==> config.mk <==
export PLATFORM = ihp-sg13g2
export DESIGN_NAME = ecc_secded_dec
export DESIGN_NICKNAME = d
export VERILOG_FILES = /design/src/rtl/ecc_lockstep_checker.sv
export SDC_FILE = /design/constraint.sdc
export NUM_CORES = 1
export LEC_CHECK = 0
export ABC_AREA = 1
export BUFFER_PORTS_ARGS = -buffer_cell sg13g2_buf_2
export CAP_MARGIN = 10
export CORE_MARGIN = 35
export CORE_UTILIZATION = 41
export DETAILED_ROUTE_END_ITERATION = 8
export PLACE_DENSITY = 0.68
export SLEW_MARGIN = 20
export SYNTH_ARGS = -nofsm -noshare
export SYNTH_HDL_FRONTEND = slang
export SYNTH_SLANG_ARGS = --single-unit
==> constraint.sdc <==
create_clock -name vclk -period 1.81
set_clock_uncertainty 0.15 [all_clocks]
set_input_delay 0 -clock vclk [all_inputs]
set_output_delay 0 -clock vclk [all_outputs]
set_load 0.03 [all_outputs]
==> src/rtl/ecc_lockstep_checker.sv <==
// SECDED decode with two lockstep cores. Core A drives the result; any
// disagreement with core B (optionally provoked by inject_en) is a fault that
// falls back to raw data and is counted, made sticky and raised as an irq.
//
// Code layout: Hamming positions 1..N, check bit j at position 2^j
// (parity[j]), data bits fill the non-power-of-two positions in order, and
// parity[PARITY_WIDTH-1] is overall even parity over data and check bits.
module ecc_secded_dec #(
   parameter int DATA_WIDTH   = 69,
   parameter int PARITY_WIDTH = 8
) (
   input  logic [DATA_WIDTH-1:0]   i_data,
   input  logic [PARITY_WIDTH-1:0] i_parity,
   input  logic                    i_bypass,
   output logic [DATA_WIDTH-1:0]   o_mask,
   output logic                    o_sbit,
   output logic                    o_dbit
);
   localparam int HW = PARITY_WIDTH - 1;

   // Hamming position of data bit idx: skip every power of two on the way up.
   function automatic logic [HW-1:0] f_pos(input int idx);
      int p;
      p = idx + 1;
      for (int j = 0; j < HW; j++)
         if ((1 << j) <= p) p++;
      return HW'(p);
   endfunction

   logic [HW-1:0] w_syn;
   logic          w_par;

   // Syndrome is the XOR of the positions of all set bits; overall parity over the whole word.
   always_comb begin
      w_syn = '0;
      for (int i = 0; i < DATA_WIDTH; i++)
         if (i_data[i]) w_syn = w_syn ^ f_pos(i);
      for (int j = 0; j < HW; j++)
         if (i_parity[j]) w_syn = w_syn ^ HW'(1 << j);
      w_par = ^{i_data, i_parity};
   end

   // Odd parity = single error (fix the data bit the syndrome names, if any);
   // even parity with a non-zero syndrome = double error, left uncorrected.
   always_comb begin
      o_mask = '0;
      o_sbit = 1'b0;
      o_dbit = 1'b0;
      if (!i_bypass) begin
         o_sbit = w_par;
         o_dbit = ~w_par & (w_syn != '0);
         for (int i = 0; i < DATA_WIDTH; i++)
            o_mask[i] = w_par & (w_syn == f_pos(i));
      end
   end
endmodule


After elaboration in Yosys (flattened, before gate mapping)
Cells that the tools add are included.
{ "classes": {"mul": 0, "n_bitwise": 146, "div_mod_pow": 0, "n_shift": 0, "add_sub_neg": 0, "eq_ne": 69, "order_cmp": 0, "n_reduce_logical": 2, "n_mux": 79} }
{ "op_table": {"columns": ["cell", "count"], "rows": [
  ["7-bit by 6-bit equality test with 1-bit output (second input constant)", 31],
  ["6-bit 2-to-1 mux", 32],
  ["7-bit by 5-bit equality test with 1-bit output (second input constant)", 15],
  ["7-bit 2-to-1 mux", 13],
  ["7-bit equality test (second input constant)", 12],
  ["5-bit 2-to-1 mux", 16],
  ["3-bit inverter", 26],
  ["77-bit parity", 1],
  ["1-bit AND", 70],
  ["69-bit 2-to-1 mux", 1],
  ["4-bit inverter", 17],
  ["7-bit by 4-bit equality test with 1-bit output (second input constant)", 7],
  ["2-bit inverter", 18],
  ["4-bit 2-to-1 mux", 8],
  ["5-bit inverter", 6],
  ["7-bit by 3-bit equality test with 1-bit output (second input constant)", 3],
  ["3-bit 2-to-1 mux", 4],
  ["1-bit inverter", 8],
  ["7-bit by 2-bit equality test with 1-bit output (second input constant)", 1],
  ["7-bit nonzero test", 1],
  ["6-bit inverter", 1],
  ["2-bit 2-to-1 mux", 2],
  ["1-bit 2-to-1 mux", 3]
]} }
{ "totals": {"mem_count": 0, "latch_bits": 0, "in_bits": 78, "ramBits": 0, "rom_bits": 0, "out_inout_bits": 71, "word_cells": 296, "register_bits": 0} }

Longest topological paths before layout
Gate-level depths: netlist of run 1.
{ "depth": {"depth_word": 148, "ltp_mapped": 18, "depth_no_buf": 17} }

Worst setup path after synthesis of run 1
OpenSTA, ideal clock, no wires.
{ "synth_timing": {"path_type": "input to output", "startpoint": "input port i_data[40]", "endpoint": "output port o_mask[27]", "path_buffers": 4, "arrival_time_ps": 1517, "path_slack_ps": 143, "stages": 12, "required_ps": 1660, "cell_sequence": "buf_8 xnor2_1 xor2_1 xnor2_1 xnor2_1 xnor2_1 xor2_1 buf_2 nand2b_1 buf_4 buf_4 nor3_1"} }
{ "synth_via": {"elab_chain_len": 54, "elab_cells_between_ends": 73, "cone_classes": "eq/ne: 1; mux: 37; bitwise: 34; reduce/logical: 1"} }
{ "synth_rtl": {"columns": ["element", "line", "rtl"], "rows": [
  ["start: declaration", "12", "input logic [DATA_WIDTH-1:0] i_data,"],
  ["6-bit 2-to-1 mux (2 in series)", "37", "if (i_data[i]) w_syn = w_syn ^ f_pos(i);"],
  ["3-bit inverter (no line)", null, null],
  ["6-bit 2-to-1 mux (2 in series)", "37", null],
  ["4-bit inverter (no line)", null, null],
  ["6-bit 2-to-1 mux (2 in series)", "37", null],
  ["4-bit inverter (no line)", null, null],
  ["6-bit 2-to-1 mux (2 in series)", "37", null],
  ["5-bit inverter (no line)", null, null],
  ["(+34 left out)", null, null],
  ["3-bit 2-to-1 mux", "39", "if (i_parity[j]) w_syn = w_syn ^ HW'(1 << j);"],
  ["4-bit 2-to-1 mux", "39", null],
  ["5-bit 2-to-1 mux", "39", null],
  ["6-bit 2-to-1 mux", "39", null],
  ["7-bit 2-to-1 mux", "39", null],
  ["7-bit by 6-bit equality test with 1-bit output", "53", "o_mask[i] = w_par & (w_syn == f_pos(i));"],
  ["1-bit AND (*)", "53", null],
  ["69-bit 2-to-1 mux (*)", "49", "if (!i_bypass) begin"],
  ["end: declaration", "15", "output logic [DATA_WIDTH-1:0] o_mask,"]
]} }
Every way passes the cells marked *; elsewhere a longest branch is shown, timed or not.

Worst setup path after layout of run 1
{ "layout_timing": {"startpoint": "input port i_data[59]", "endpoint": "output port o_mask[14]"} }
{ "layout_via": {"elab_chain_len": 25, "elab_cells_between_ends": 33, "cone_classes": "eq/ne: 1; mux: 18; bitwise: 13; reduce/logical: 1"} }
{ "layout_rtl": {"columns": ["element", "line"], "rows": [
  ["7-bit 2-to-1 mux (2 in series)", "37"],
  ["3-bit inverter (no line)", null],
  ["7-bit 2-to-1 mux (2 in series)", "37"],
  ["4-bit inverter (no line)", null],
  ["7-bit 2-to-1 mux (2 in series)", "37"],
  ["3-bit inverter (no line)", null],
  ["7-bit 2-to-1 mux (2 in series)", "37"],
  ["4-bit inverter (no line)", null],
  ["(+5 left out)", null],
  ["3-bit 2-to-1 mux", "39"],
  ["4-bit 2-to-1 mux", "39"],
  ["5-bit 2-to-1 mux", "39"],
  ["6-bit 2-to-1 mux", "39"],
  ["7-bit 2-to-1 mux", "39"],
  ["7-bit by 5-bit equality test with 1-bit output", "53"],
  ["1-bit AND (*)", "53"],
  ["69-bit 2-to-1 mux (*)", "49"]
]} }
Marked as above.

==> results of run 1 <==
==> cell type report <==
class | instances | share of cell area, %
Multi-Input combinational cell | 382 | 60.9
Inverter | 13 | 1.02
Timing Repair Buffer | 229 | 38.0
==> per-stage QoR <==
| step | setup slack [ps] | std cells |
|---|---|---|
| 6_report | -57.3 | 624 |
| 5_1_grt | -189 | 624 |
| 4_1_cts | -1.97 | 587 |
| 3_5_place_dp | -66.8 | 582 |
| 3_3_place_gp | -16.8 | 582 |
| 2_1_floorplan | 143 | 411 |
==> kinds of logic (layout without fill, tap and decap cells) <==
family / Yosys count / in the layout / synth area share (%)
and+or+nand+nor: 176 / 176 / 33.7
buffers and inverters: 29 / 242 / 5.87
xor gates and xnor gates: 206 / 206 / 60.4
==> cells in the final DEF, fill, tap and decap left out, drive strengths merged <==
| master | Yosys | layout |
|---|---|---|
| xor2 | 28 | 28 |
| buf | 16 | 229 |
| nand3 | 9 | 9 |
| nor3 | 70 | 70 |
| inv | 13 | 13 |
| nand2 | 78 | 78 |
| nand3b | 1 | 1 |
| nor2 | 10 | 10 |
| nand4 | 1 | 1 |
| xnor2 | 178 | 178 |
| nand2b | 7 | 7 |
==> synth_stat cells <==
master | n | area share (%)
buf_1 | 2 | 0.29
buf_2 | 5 | 0.92
buf_4 | 7 | 2.1
buf_8 | 2 | 0.95
inv_1 | 9 | 0.99
inv_2 | 3 | 0.44
inv_4 | 1 | 0.22
nand2_1 | 54 | 7.9
nand2_2 | 24 | 5.3
nand2b_1 | 7 | 1.3
nand3_1 | 9 | 1.7
nand3b_1 | 1 | 0.26
nand4_1 | 1 | 0.22
nor2_1 | 4 | 0.59
nor2_2 | 6 | 1.3
nor3_1 | 54 | 9.9
nor3_2 | 16 | 5.3
xnor2_1 | 178 | 52
xor2_1 | 28 | 8.2
==> per-layer routing <==
layer   up-vias  global-route usage [%]  share of wire [%]  wire length, um
Metal5        -                       0                  0                0
Metal4        0                       0                5.4             1130
Metal3      132                    11.5                 41             8640
Metal2     1648                    15.5                 54            11300
Metal1     1729                       -                  -                -
==> worst paths after layout <==
| check | start | endpoint | slack, ps |
|---|---|---|---|
| worst max-delay path | i_data[59] | o_mask[14] | -60 |
| worst min-delay path | i_bypass | o_dbit | 70 |
==> timing repair <==
action | in CTS | in global routing
gates resized for setup | 1 | 213
pin swaps | 5 | 88
setup endpoints to repair | 13 | 70
hold endpoints to repair | 0 | 0
setup buffers | 5 | 38
==> power groups by stage <==
| stage | Sequential [mW] | Combinational (mW) | Clock, mW |
|---|---|---|---|
| 3_3_place_gp | 0 | 3.08 | 0 |
| 4_1_cts | 0 | 3.16 | 0 |
| 5_1_grt | 0 | 4.63 | 0 |
| 2_1_floorplan | 0 | 2.37 | 0 |
| 3_5_place_dp | 0 | 3.14 | 0 |
==> reports/metrics.csv, run 1 <==
stage;metric;value;unit
outcome;status;finished, violations left;
outcome;violations;setup timing;
timing;holdWs;73.4;ps
route;drt-total-wl;21000;um
route;vias;3509;
setup_path;crit_cells;18;
synth;yosys_warnings;0;
min_path;hold-path-cell-count;3;
power;leakagePower;293;nW
final_layout;seq_cell_count;0;
grt;first_global_vias;3291;
timing;setup_viol;12;
timing;period_share;103;%
power;power;4.36;mW
floorplan;dieHeight;180;um
setup_path;startpoint_type;primary input;
place;dp_hpwl;15400;um
route;avgRoutedWirePerCell;33.7;um
final_layout;clock_buffers;0;
power;internal-power;1.60;mW
synth;syn_area_per_cell;12.0;um2
timing;fanout_violations;0;
timing;relSlewSlack;90.6;%
place;place_area;6440;um2
setup_path;cp.required;1660;ps
synth;synth_fp_nets;489;
final_layout;antennaDiodeCount;0;
timing;hold_viol;0;
power;ir_drop;26.1;mV
timing;worstMarginPinSlew;236;ps
final_layout;fin_util;72.0;%
synth;syn_area;4950;um2
final_layout;regArea;0;um2
grt;antenna_found_initial;0;
final_layout;fillers;548;
final_layout;area.growth.synth_to_final;68.6;%
timing;fmax;536;MHz
timing;min_period;1870;ps
place;port_buffers;149;
power;switchingPower;2.76;mW
setup_path;crit_chain;buf_2 -> xnor2_1 -> buf_2 -> xnor2_1 -> nand2_1 -> nand2_1 -> nand2_1 -> nand2_1 -> nand2_1 -> nand2_2 -> xnor2_1 -> nand2_2 -> nand2_2 -> nand4_1 -> buf_4 -> buf_4 -> nor3_2 -> buf_8;
final_layout;nets;704;
setup_path;crit_path_end_kind;primary output;
route;viasPerCell;5.62;
flow_run;maxCapViolations;0;
clocking;holdBufCountCts;0;
route;first_pass_iters;4;
grt;overflow;0;
timing;final.setup.tns;-229;ps
floorplan;die_x;180;um
floorplan;taps;0;
route;drc_errors;0;
power;p_comb;4.36;mW
setup_path;critPathBufInv;5;
synth;netlist_instances;411;
timing;rsz0062_at_grt;yes;
floorplan;io_pins;149;
floorplan;fp.coreArea;11600;um2
setup_path;worstSetupPathType;primary input to primary output;
floorplan;num_rows;28;
route;detail_route.iter0.violations;225;
power;switching_share;63.4;%
grt;grt_max_degree;9;
grt;grt_pass1_wl;23900;um
setup_path;critPathMostFrequentCell;nand2_1;
grt;grt_usage;6.66;%
power;p_seq_share;0;%
setup_path;path_delay_family;simple AND/OR/NAND/NOR gates;
timing;setup_ws;-57.3;ps
synth;ys_seq_area_share;0;%
power;top_power_group;combinational logic;
floorplan;initial_core_util;42.7;%
route;ant_nets;0;
power;pg_seq;0;uW
setup_path;max_stage_delay;160;ps
power;combPwrFrac;100.0;%
final_layout;drive_gt1_share;48.6;%
timing;slew_violations;0;
setup_path;cp_max_fo;7;
floorplan;die_area;32300;um2
final_layout;multi_input_area;5090;um2
setup_path;worstPathArrival;1720;ps
setup_path;cp_slowest_cell;nor3_2;
power;cellPowerDensity;522;nW/um2
synth;synth.distinct_cells;19;
min_path;hold_class;primary input to primary output;
final_layout;fin_area;8340;um2
place;gp_congestion;0.620;
Power figures use the tool's default switching activity.
==> inputs of run 2 (changes only) <==
==> constraint.sdc (replaced) <==
create_clock -name vclk -period 1.79
set_clock_uncertainty 0.15 [all_clocks]
set_input_delay 0 -clock vclk [all_inputs]
set_output_delay 0 -clock vclk [all_outputs]
set_load 0.03 [all_outputs]
==> run 2 against run 1 <==
  * The run still ends with setup timing unresolved
  * Die area stayed put
  * Cell area is 0.63% higher
  * Flip-flop and latch count stayed put
  * First-iteration DRC count is 23% lower
  * Utilization is 0.45 points higher
  * Critical path depth is 4 lower
  * Worst hold slack worse by 16 ps
  * Wire length is 2.8% lower
  * Combinational power is 1% lower
  * Highest routed layer unchanged
==> reports/metrics.csv, run 2 (synthesis gave the netlist of run 1 again) <==
stage;metric;value;unit;change
final_layout;final_cell_mix;178 x xnor2_1, 98 x buf_2, 64 x nor3_2;;was 178 x xnor2_1, 97 x buf_2, 67 x nor3_2
power;switchingPower;2.73;mW;was 2.76 mW
setup_path;cp_max_fo;8;;was 7
final_layout;regArea;0;um2;unchanged
setup_path;cp.required;1640;ps;was 1660 ps
route;detail_route.iter0.violations;173;;was 225
power;cellPowerDensity;514;nW/um2;was 522 nW/um2
floorplan;initial_core_util;42.7;%;unchanged
route;first_pass_iters;4;;unchanged
route;avgRoutedWirePerCell;32.0;um;was 33.7 um
grt;top_usage_layer;Metal2;;unchanged
final_layout;fin_cells;639;;was 624
setup_path;crit_path_end_kind;primary output;;unchanged
grt;grt_pass1_wl;23700;um;was 23,900 um
floorplan;taps;0;;unchanged
place;pre_cts_slack;-29.1;ps;was -66.8 ps
timing;hold_viol;0;;unchanged
power;p_seq_share;0;%;about the same
outcome;status;finished, violations left;;unchanged
route;viasPerCell;5.58;;was 5.62
timing;slew_violations;0;;unchanged
grt;grt_max_degree;9;;unchanged
route;ant_nets;0;;unchanged
place;port_buffers;149;;unchanged
route;vias;3566;;was 3,509
place;dp_hpwl;15400;um;about the same
route;drc_errors;0;;unchanged
grt;grtUsagemetal3;11.6;%;was 11.5%
place;place_inst;595;;was 582
timing;period_share;106;%;
setup_path;worstSetupPathType;primary input to primary output;;unchanged
setup_path;worstPathArrival;1750;ps;was 1720 ps
grt;metal2_usage;15.1;%;was 15.5%
floorplan;die_area;32300;um2;unchanged
final_layout;antennaDiodeCount;0;;unchanged
grt;overflow;0;;unchanged
power;switching_share;63.4;%;about the same
grt;gr-usage-metal4;0;%;unchanged
final_layout;clock_buffers;0;;unchanged
floorplan;num_rows;28;;unchanged
timing;setup_ws;-106;ps;was -57.3 ps
power;pg_seq;0;uW;
grt;antenna_found_initial;0;;unchanged
clocking;holdBufCountCts;0;;unchanged
timing;rsz0062_at_grt;yes;;unchanged
final_layout;drive_gt1_share;47.1;%;was 48.6%
final_layout;seq_cell_count;0;;unchanged
timing;fanout_violations;0;;unchanged
grt;first_global_vias;3302;;was 3,291
timing;setup_viol;56;;was 12
timing;relSlewSlack;90.1;%;was 90.6%
final_layout;area.growth.synth_to_final;69.7;%;was 68.6%
timing;fmax;527;MHz;
floorplan;dieHeight;180;um;unchanged
power;ir_drop;28.6;mV;was 26.1 mV
power;p_comb;4.31;mW;was 4.36 mW
power;internal-power;1.58;mW;was 1.60 mW
timing;worstMarginPinSlew;247;ps;was 236 ps
route;drt-total-wl;20500;um;was 21,000 um
floorplan;die_x;180;um;unchanged
place;gp_congestion;0.628;;was 0.620
power;combPwrFrac;100.0;%;about the same
min_path;hold_class;primary input to primary output;;unchanged
grt;grt_usage;6.58;%;was 6.66%
final_layout;layout_commonest_cell;xnor2_1;;unchanged
power;leakagePower;295;nW;was 293 nW
power;top_power_group;combinational logic;;unchanged
floorplan;fp.coreArea;11600;um2;unchanged
setup_path;startpoint_type;primary input;;unchanged
flow_run;maxCapViolations;0;;unchanged
outcome;violations;setup timing;;unchanged
final_layout;nets;719;;was 704
floorplan;io_pins;149;;unchanged
timing;min_period;1900;ps;
## run 2: changes by cell type in the layout (fill, tap and decap cells not counted), sizes merged
cell,delta
buf,+15
## run 2: final timing paths
path | startpoint | endpoint | slack [ps] | cells after the start
setup / recovery | i_data[50] | o_mask[48] | -110 | 14
hold / removal | i_bypass | o_dbit | 60 | 3
## run 2: per-layer routing
| layer | wire length (um) | vias up |
|---|---|---|
| Metal1 | - | 1757 |
| Metal2 | 10700 | 1686 |
| Metal3 | 8610 | 123 |
| Metal4 | 1150 | 0 |
| Metal5 | 0 | - |
## run 2: metrics by stage
stage / power (mW) / TNS (ps) / hold WS [ps] / util, % / cell area, um2
3_5_place_dp: 3.23 / -221 / 72.2 / 56.3 / 6520
2_1_floorplan: 2.39 / 0 / -68.5 / - / 4950
6_report: 4.31 / -2480 / 57.3 / 72.5 / 8400
3_3_place_gp: 3.16 / 0 / 62.5 / 56.3 / 6520
5_1_grt: 4.59 / -12070 / 68.3 / 72.5 / 8400
4_1_cts: 3.27 / 0 / 73.0 / 56.8 / 6580
## run 2: layout make-up
| type | count | area (um2) |
|---|---|---|
| inverter | 13 | 85.3 |
| fill | 522 | 3190 |
| timing repair buffer | 244 | 3240 |
| multi-input combinational | 382 | 5070 |
## run 2: power groups by stage
stage	Combinational, mW	Clock (mW)	Sequential [mW]
2_1_floorplan	2.39	0	0
3_3_place_gp	3.16	0	0
3_5_place_dp	3.23	0	0
4_1_cts	3.27	0	0
5_1_grt	4.59	0	0
## run 2: what timing repair did
item                       in CTS  in global routing
setup buffers                   4                 41
gates resized for setup         6                206
gates cloned                    0                  0
pin swaps                       9                 97
setup endpoints to repair      25                 70
## run 2: critical path, cell delays in order
cell and delay, ps:
buf_16 60, xnor2_1 170, xnor2_1 180, nand2_1 110, nand3b_1 80, nand2_2 70, buf_1 90, xnor2_1 100
xnor2_1 150, nand4_1 180, buf_4 160, buf_16 100, nor3_1 120, buf_2 170
==> inputs of run 3 (changes only) <==
==> constraint.sdc (replaced) <==
create_clock -name vclk -period 1.79
set_clock_uncertainty 0.15 [all_clocks]
set_input_delay 0.0895 -clock vclk [all_inputs]
set_output_delay 0.0895 -clock vclk [all_outputs]
set_load 0.03 [all_outputs]
==> run 3 against run 2 <==
  * The flow still finishes with violations (setup timing)
  * First-iteration DRC count rose by 85%
  * Via count rose by 20%
  * Worst hold slack improved by 180 ps
  * Total power rose by 32%
  * Flip-flop and latch count did not move
  * Setup slack got worse by 360 ps
  * Final cell count rose by 13%
  * Combinational power rose by 32%
  * Cell area rose by 15%
  * Critical endpoint is now o_mask[50]
  * Largest cell class unchanged
==> reports/metrics.csv, run 3 (synthesis gave the netlist of run 1 again) <==
stage;metric;value;unit;change
setup_path;cp.required;1550;ps;was 1640 ps
route;drc_errors;0;;unchanged
grt;metal2_usage;22.8;%;was 15.1%
final_layout;final_cell_mix;178 x xnor2_1, 120 x buf_1, 101 x buf_2;;was 178 x xnor2_1, 98 x buf_2, 64 x nor3_2
setup_path;cp_slowest_cell;xor2_1;;was xnor2_1
setup_path;worstSetupPathType;primary input to primary output;;unchanged
final_layout;seq_cell_count;0;;unchanged
grt;grtUsagemetal3;12.1;%;was 11.6%
route;detail_route.iter0.violations;320;;was 173
route;vias;4264;;was 3,566
place;pre_cts_slack;-294;ps;was -29.1 ps
setup_path;cp_max_fo;7;;was 8
outcome;status;finished, violations left;;unchanged
timing;fmax;444;MHz;was 527 MHz
min_path;hold_class;primary input to primary output;;unchanged
power;p_comb;5.68;mW;was 4.31 mW
grt;grt_usage;8.57;%;was 6.58%
final_layout;area.growth.synth_to_final;94.6;%;was 69.7%
power;pg_seq;0;uW;
setup_path;critPathMostFrequentCell;nand2_2;;was xnor2_1
final_layout;nets;803;;was 719
floorplan;io_pins;149;;unchanged
route;first_pass_iters;5;;was 4
floorplan;taps;0;;unchanged
power;switching_share;58.4;%;was 63.4%
power;leakagePower;251;nW;was 295 nW
power;power;5.68;mW;was 4.31 mW
power;switchingPower;3.32;mW;was 2.73 mW
timing;rsz0062_at_grt;yes;;unchanged
route;wl_metal4;2980;um;was 1150 um
outcome;violations;setup timing;;unchanged
final_layout;drive_gt1_share;47.4;%;was 47.1%
power;cellPowerDensity;590;nW/um2;was 514 nW/um2
place;dp_hpwl;16700;um;was 15,400 um
power;p_seq_share;0;%;about the same
final_layout;antennaDiodeCount;0;;unchanged
floorplan;fp.coreArea;11600;um2;unchanged
floorplan;initial_core_util;42.7;%;unchanged
grt;grt_max_degree;9;;unchanged
timing;worstMarginPinSlew;240;ps;was 247 ps
timing;holdWs;233;ps;was 57.3 ps
final_layout;fillers;409;;was 522
floorplan;num_rows;28;;unchanged
route;wl_metal2;13100;um;was 10,700 um
timing;final.setup.tns;-27400;ps;was -2480 ps
final_layout;regArea;0;um2;unchanged
setup_path;crit_chain;buf_2 -> xnor2_1 -> xor2_1 -> nand2_2 -> nand3_1 -> nand2_2 -> xnor2_1 -> nand2_1 -> nand2_2 -> nand2_2 -> nand2_2 -> nand4_1 -> buf_4 -> buf_16 -> nor3_2 -> buf_8;;was buf_16 -> xnor2_1 -> xnor2_1 -> nand2_1 -> nand3b_1 -> nand2_2 -> buf_1 -> xnor2_1 -> xnor2_1 -> nand4_1 -> buf_4 -> buf_16 -> nor3_1 -> buf_2
timing;hold_viol;0;;unchanged
grt;first_global_vias;3829;;was 3,302
power;ir_drop;15.9;mV;was 28.6 mV
setup_path;crit_path_end_kind;primary output;;unchanged
place;gp_congestion;0.606;;was 0.628
floorplan;dieHeight;180;um;unchanged
route;ant_nets;0;;unchanged
grt;overflow;0;;unchanged
grt;antenna_found_initial;0;;unchanged
flow_run;maxCapViolations;0;;unchanged
route;drt-total-wl;25500;um;was 20,500 um
timing;fanout_violations;0;;unchanged
grt;gr-usage-metal4;0.568;%;was 0%
timing;min_period;2250;ps;was 1900 ps
final_layout;clock_buffers;0;;unchanged
route;avgRoutedWirePerCell;35.2;um;was 32.0 um
timing;period_share;126;%;was 106%
route;dr_wl_metal3;9380;um;was 8610 um
floorplan;die_area;32300;um2;unchanged
grt;top_usage_layer;Metal2;;unchanged
place;port_buffers;149;;unchanged
route;viasPerCell;5.90;;was 5.58
power;internal-power;2.36;mW;was 1.58 mW
final_layout;fin_util;83.1;%;was 72.5%
setup_path;worstPathArrival;2010;ps;was 1750 ps
timing;relSlewSlack;90.4;%;was 90.1%
setup_path;max_stage_delay;230;ps;was 180 ps
clocking;holdBufCountCts;0;;unchanged
timing;setup_ws;-464;ps;was -106 ps
power;combPwrFrac;100.0;%;about the same
floorplan;die_x;180;um;unchanged
timing;slew_violations;0;;unchanged
setup_path;startpoint_type;primary input;;unchanged
grt;grt_pass1_wl;30200;um;was 23,700 um
power;top_power_group;combinational logic;;unchanged
timing;setup_viol;71;;was 56
final_layout;layout_commonest_cell;xnor2_1;;unchanged
-- run 3: area by class of cell --
class	count	area [um2]	area share, %
Multi-Input combinational cell	382	5150	53.5
Timing Repair Buffer	328	4380	45.5
Inverter	13	88.9	0.923
-- run 3: timing repair --
| item | CTS | global route |
|---|---|---|
| setup endpoints to repair | 70 | 71 |
| resized for setup | 173 | 72 |
| pin swaps | 82 | 80 |
| hold endpoints to repair | 0 | 0 |
| setup buffers | 26 | 29 |
-- run 3: final timing paths --
| kind | depth (start not counted) | endpoint | slack (ps) | start |
|---|---|---|---|---|
| worst max-delay path | 16 | o_mask[50] | -460 | i_data[40] |
| worst min-delay path | 3 | o_dbit | 230 | i_bypass |
-- run 3: power groups by stage --
stage	logic [mW]	clock network [mW]	registers, mW
4_1_cts	4.61	0	0
3_3_place_gp	3.69	0	0
3_5_place_dp	3.79	0	0
2_1_floorplan	2.47	0	0
5_1_grt	5.96	0	0
-- run 3: stage by stage --
| stage | cells | cell area [um2] |
|---|---|---|
| floorplan | 411 | 5040 |
| global placement | 672 | 7320 |
| detailed placement | 672 | 7320 |
| CTS | 696 | 8840 |
| global route | 723 | 9630 |
| finish | 723 | 9630 |
-- run 3: critical path, delay by kind of cell --
| kind | cells | cell delay [ps] |
|---|---|---|
| AND/OR/NAND/NOR | 9 | 870 |
| XOR/XNOR | 3 | 560 |
| buffers and inverters | 4 | 490 |
-- run 3: routing by layer --
metal	share of wire, %	up-vias
Metal5	0.071	-
Metal4	12	2
Metal3	37	329
Metal2	51	2011
Metal1	-	1922
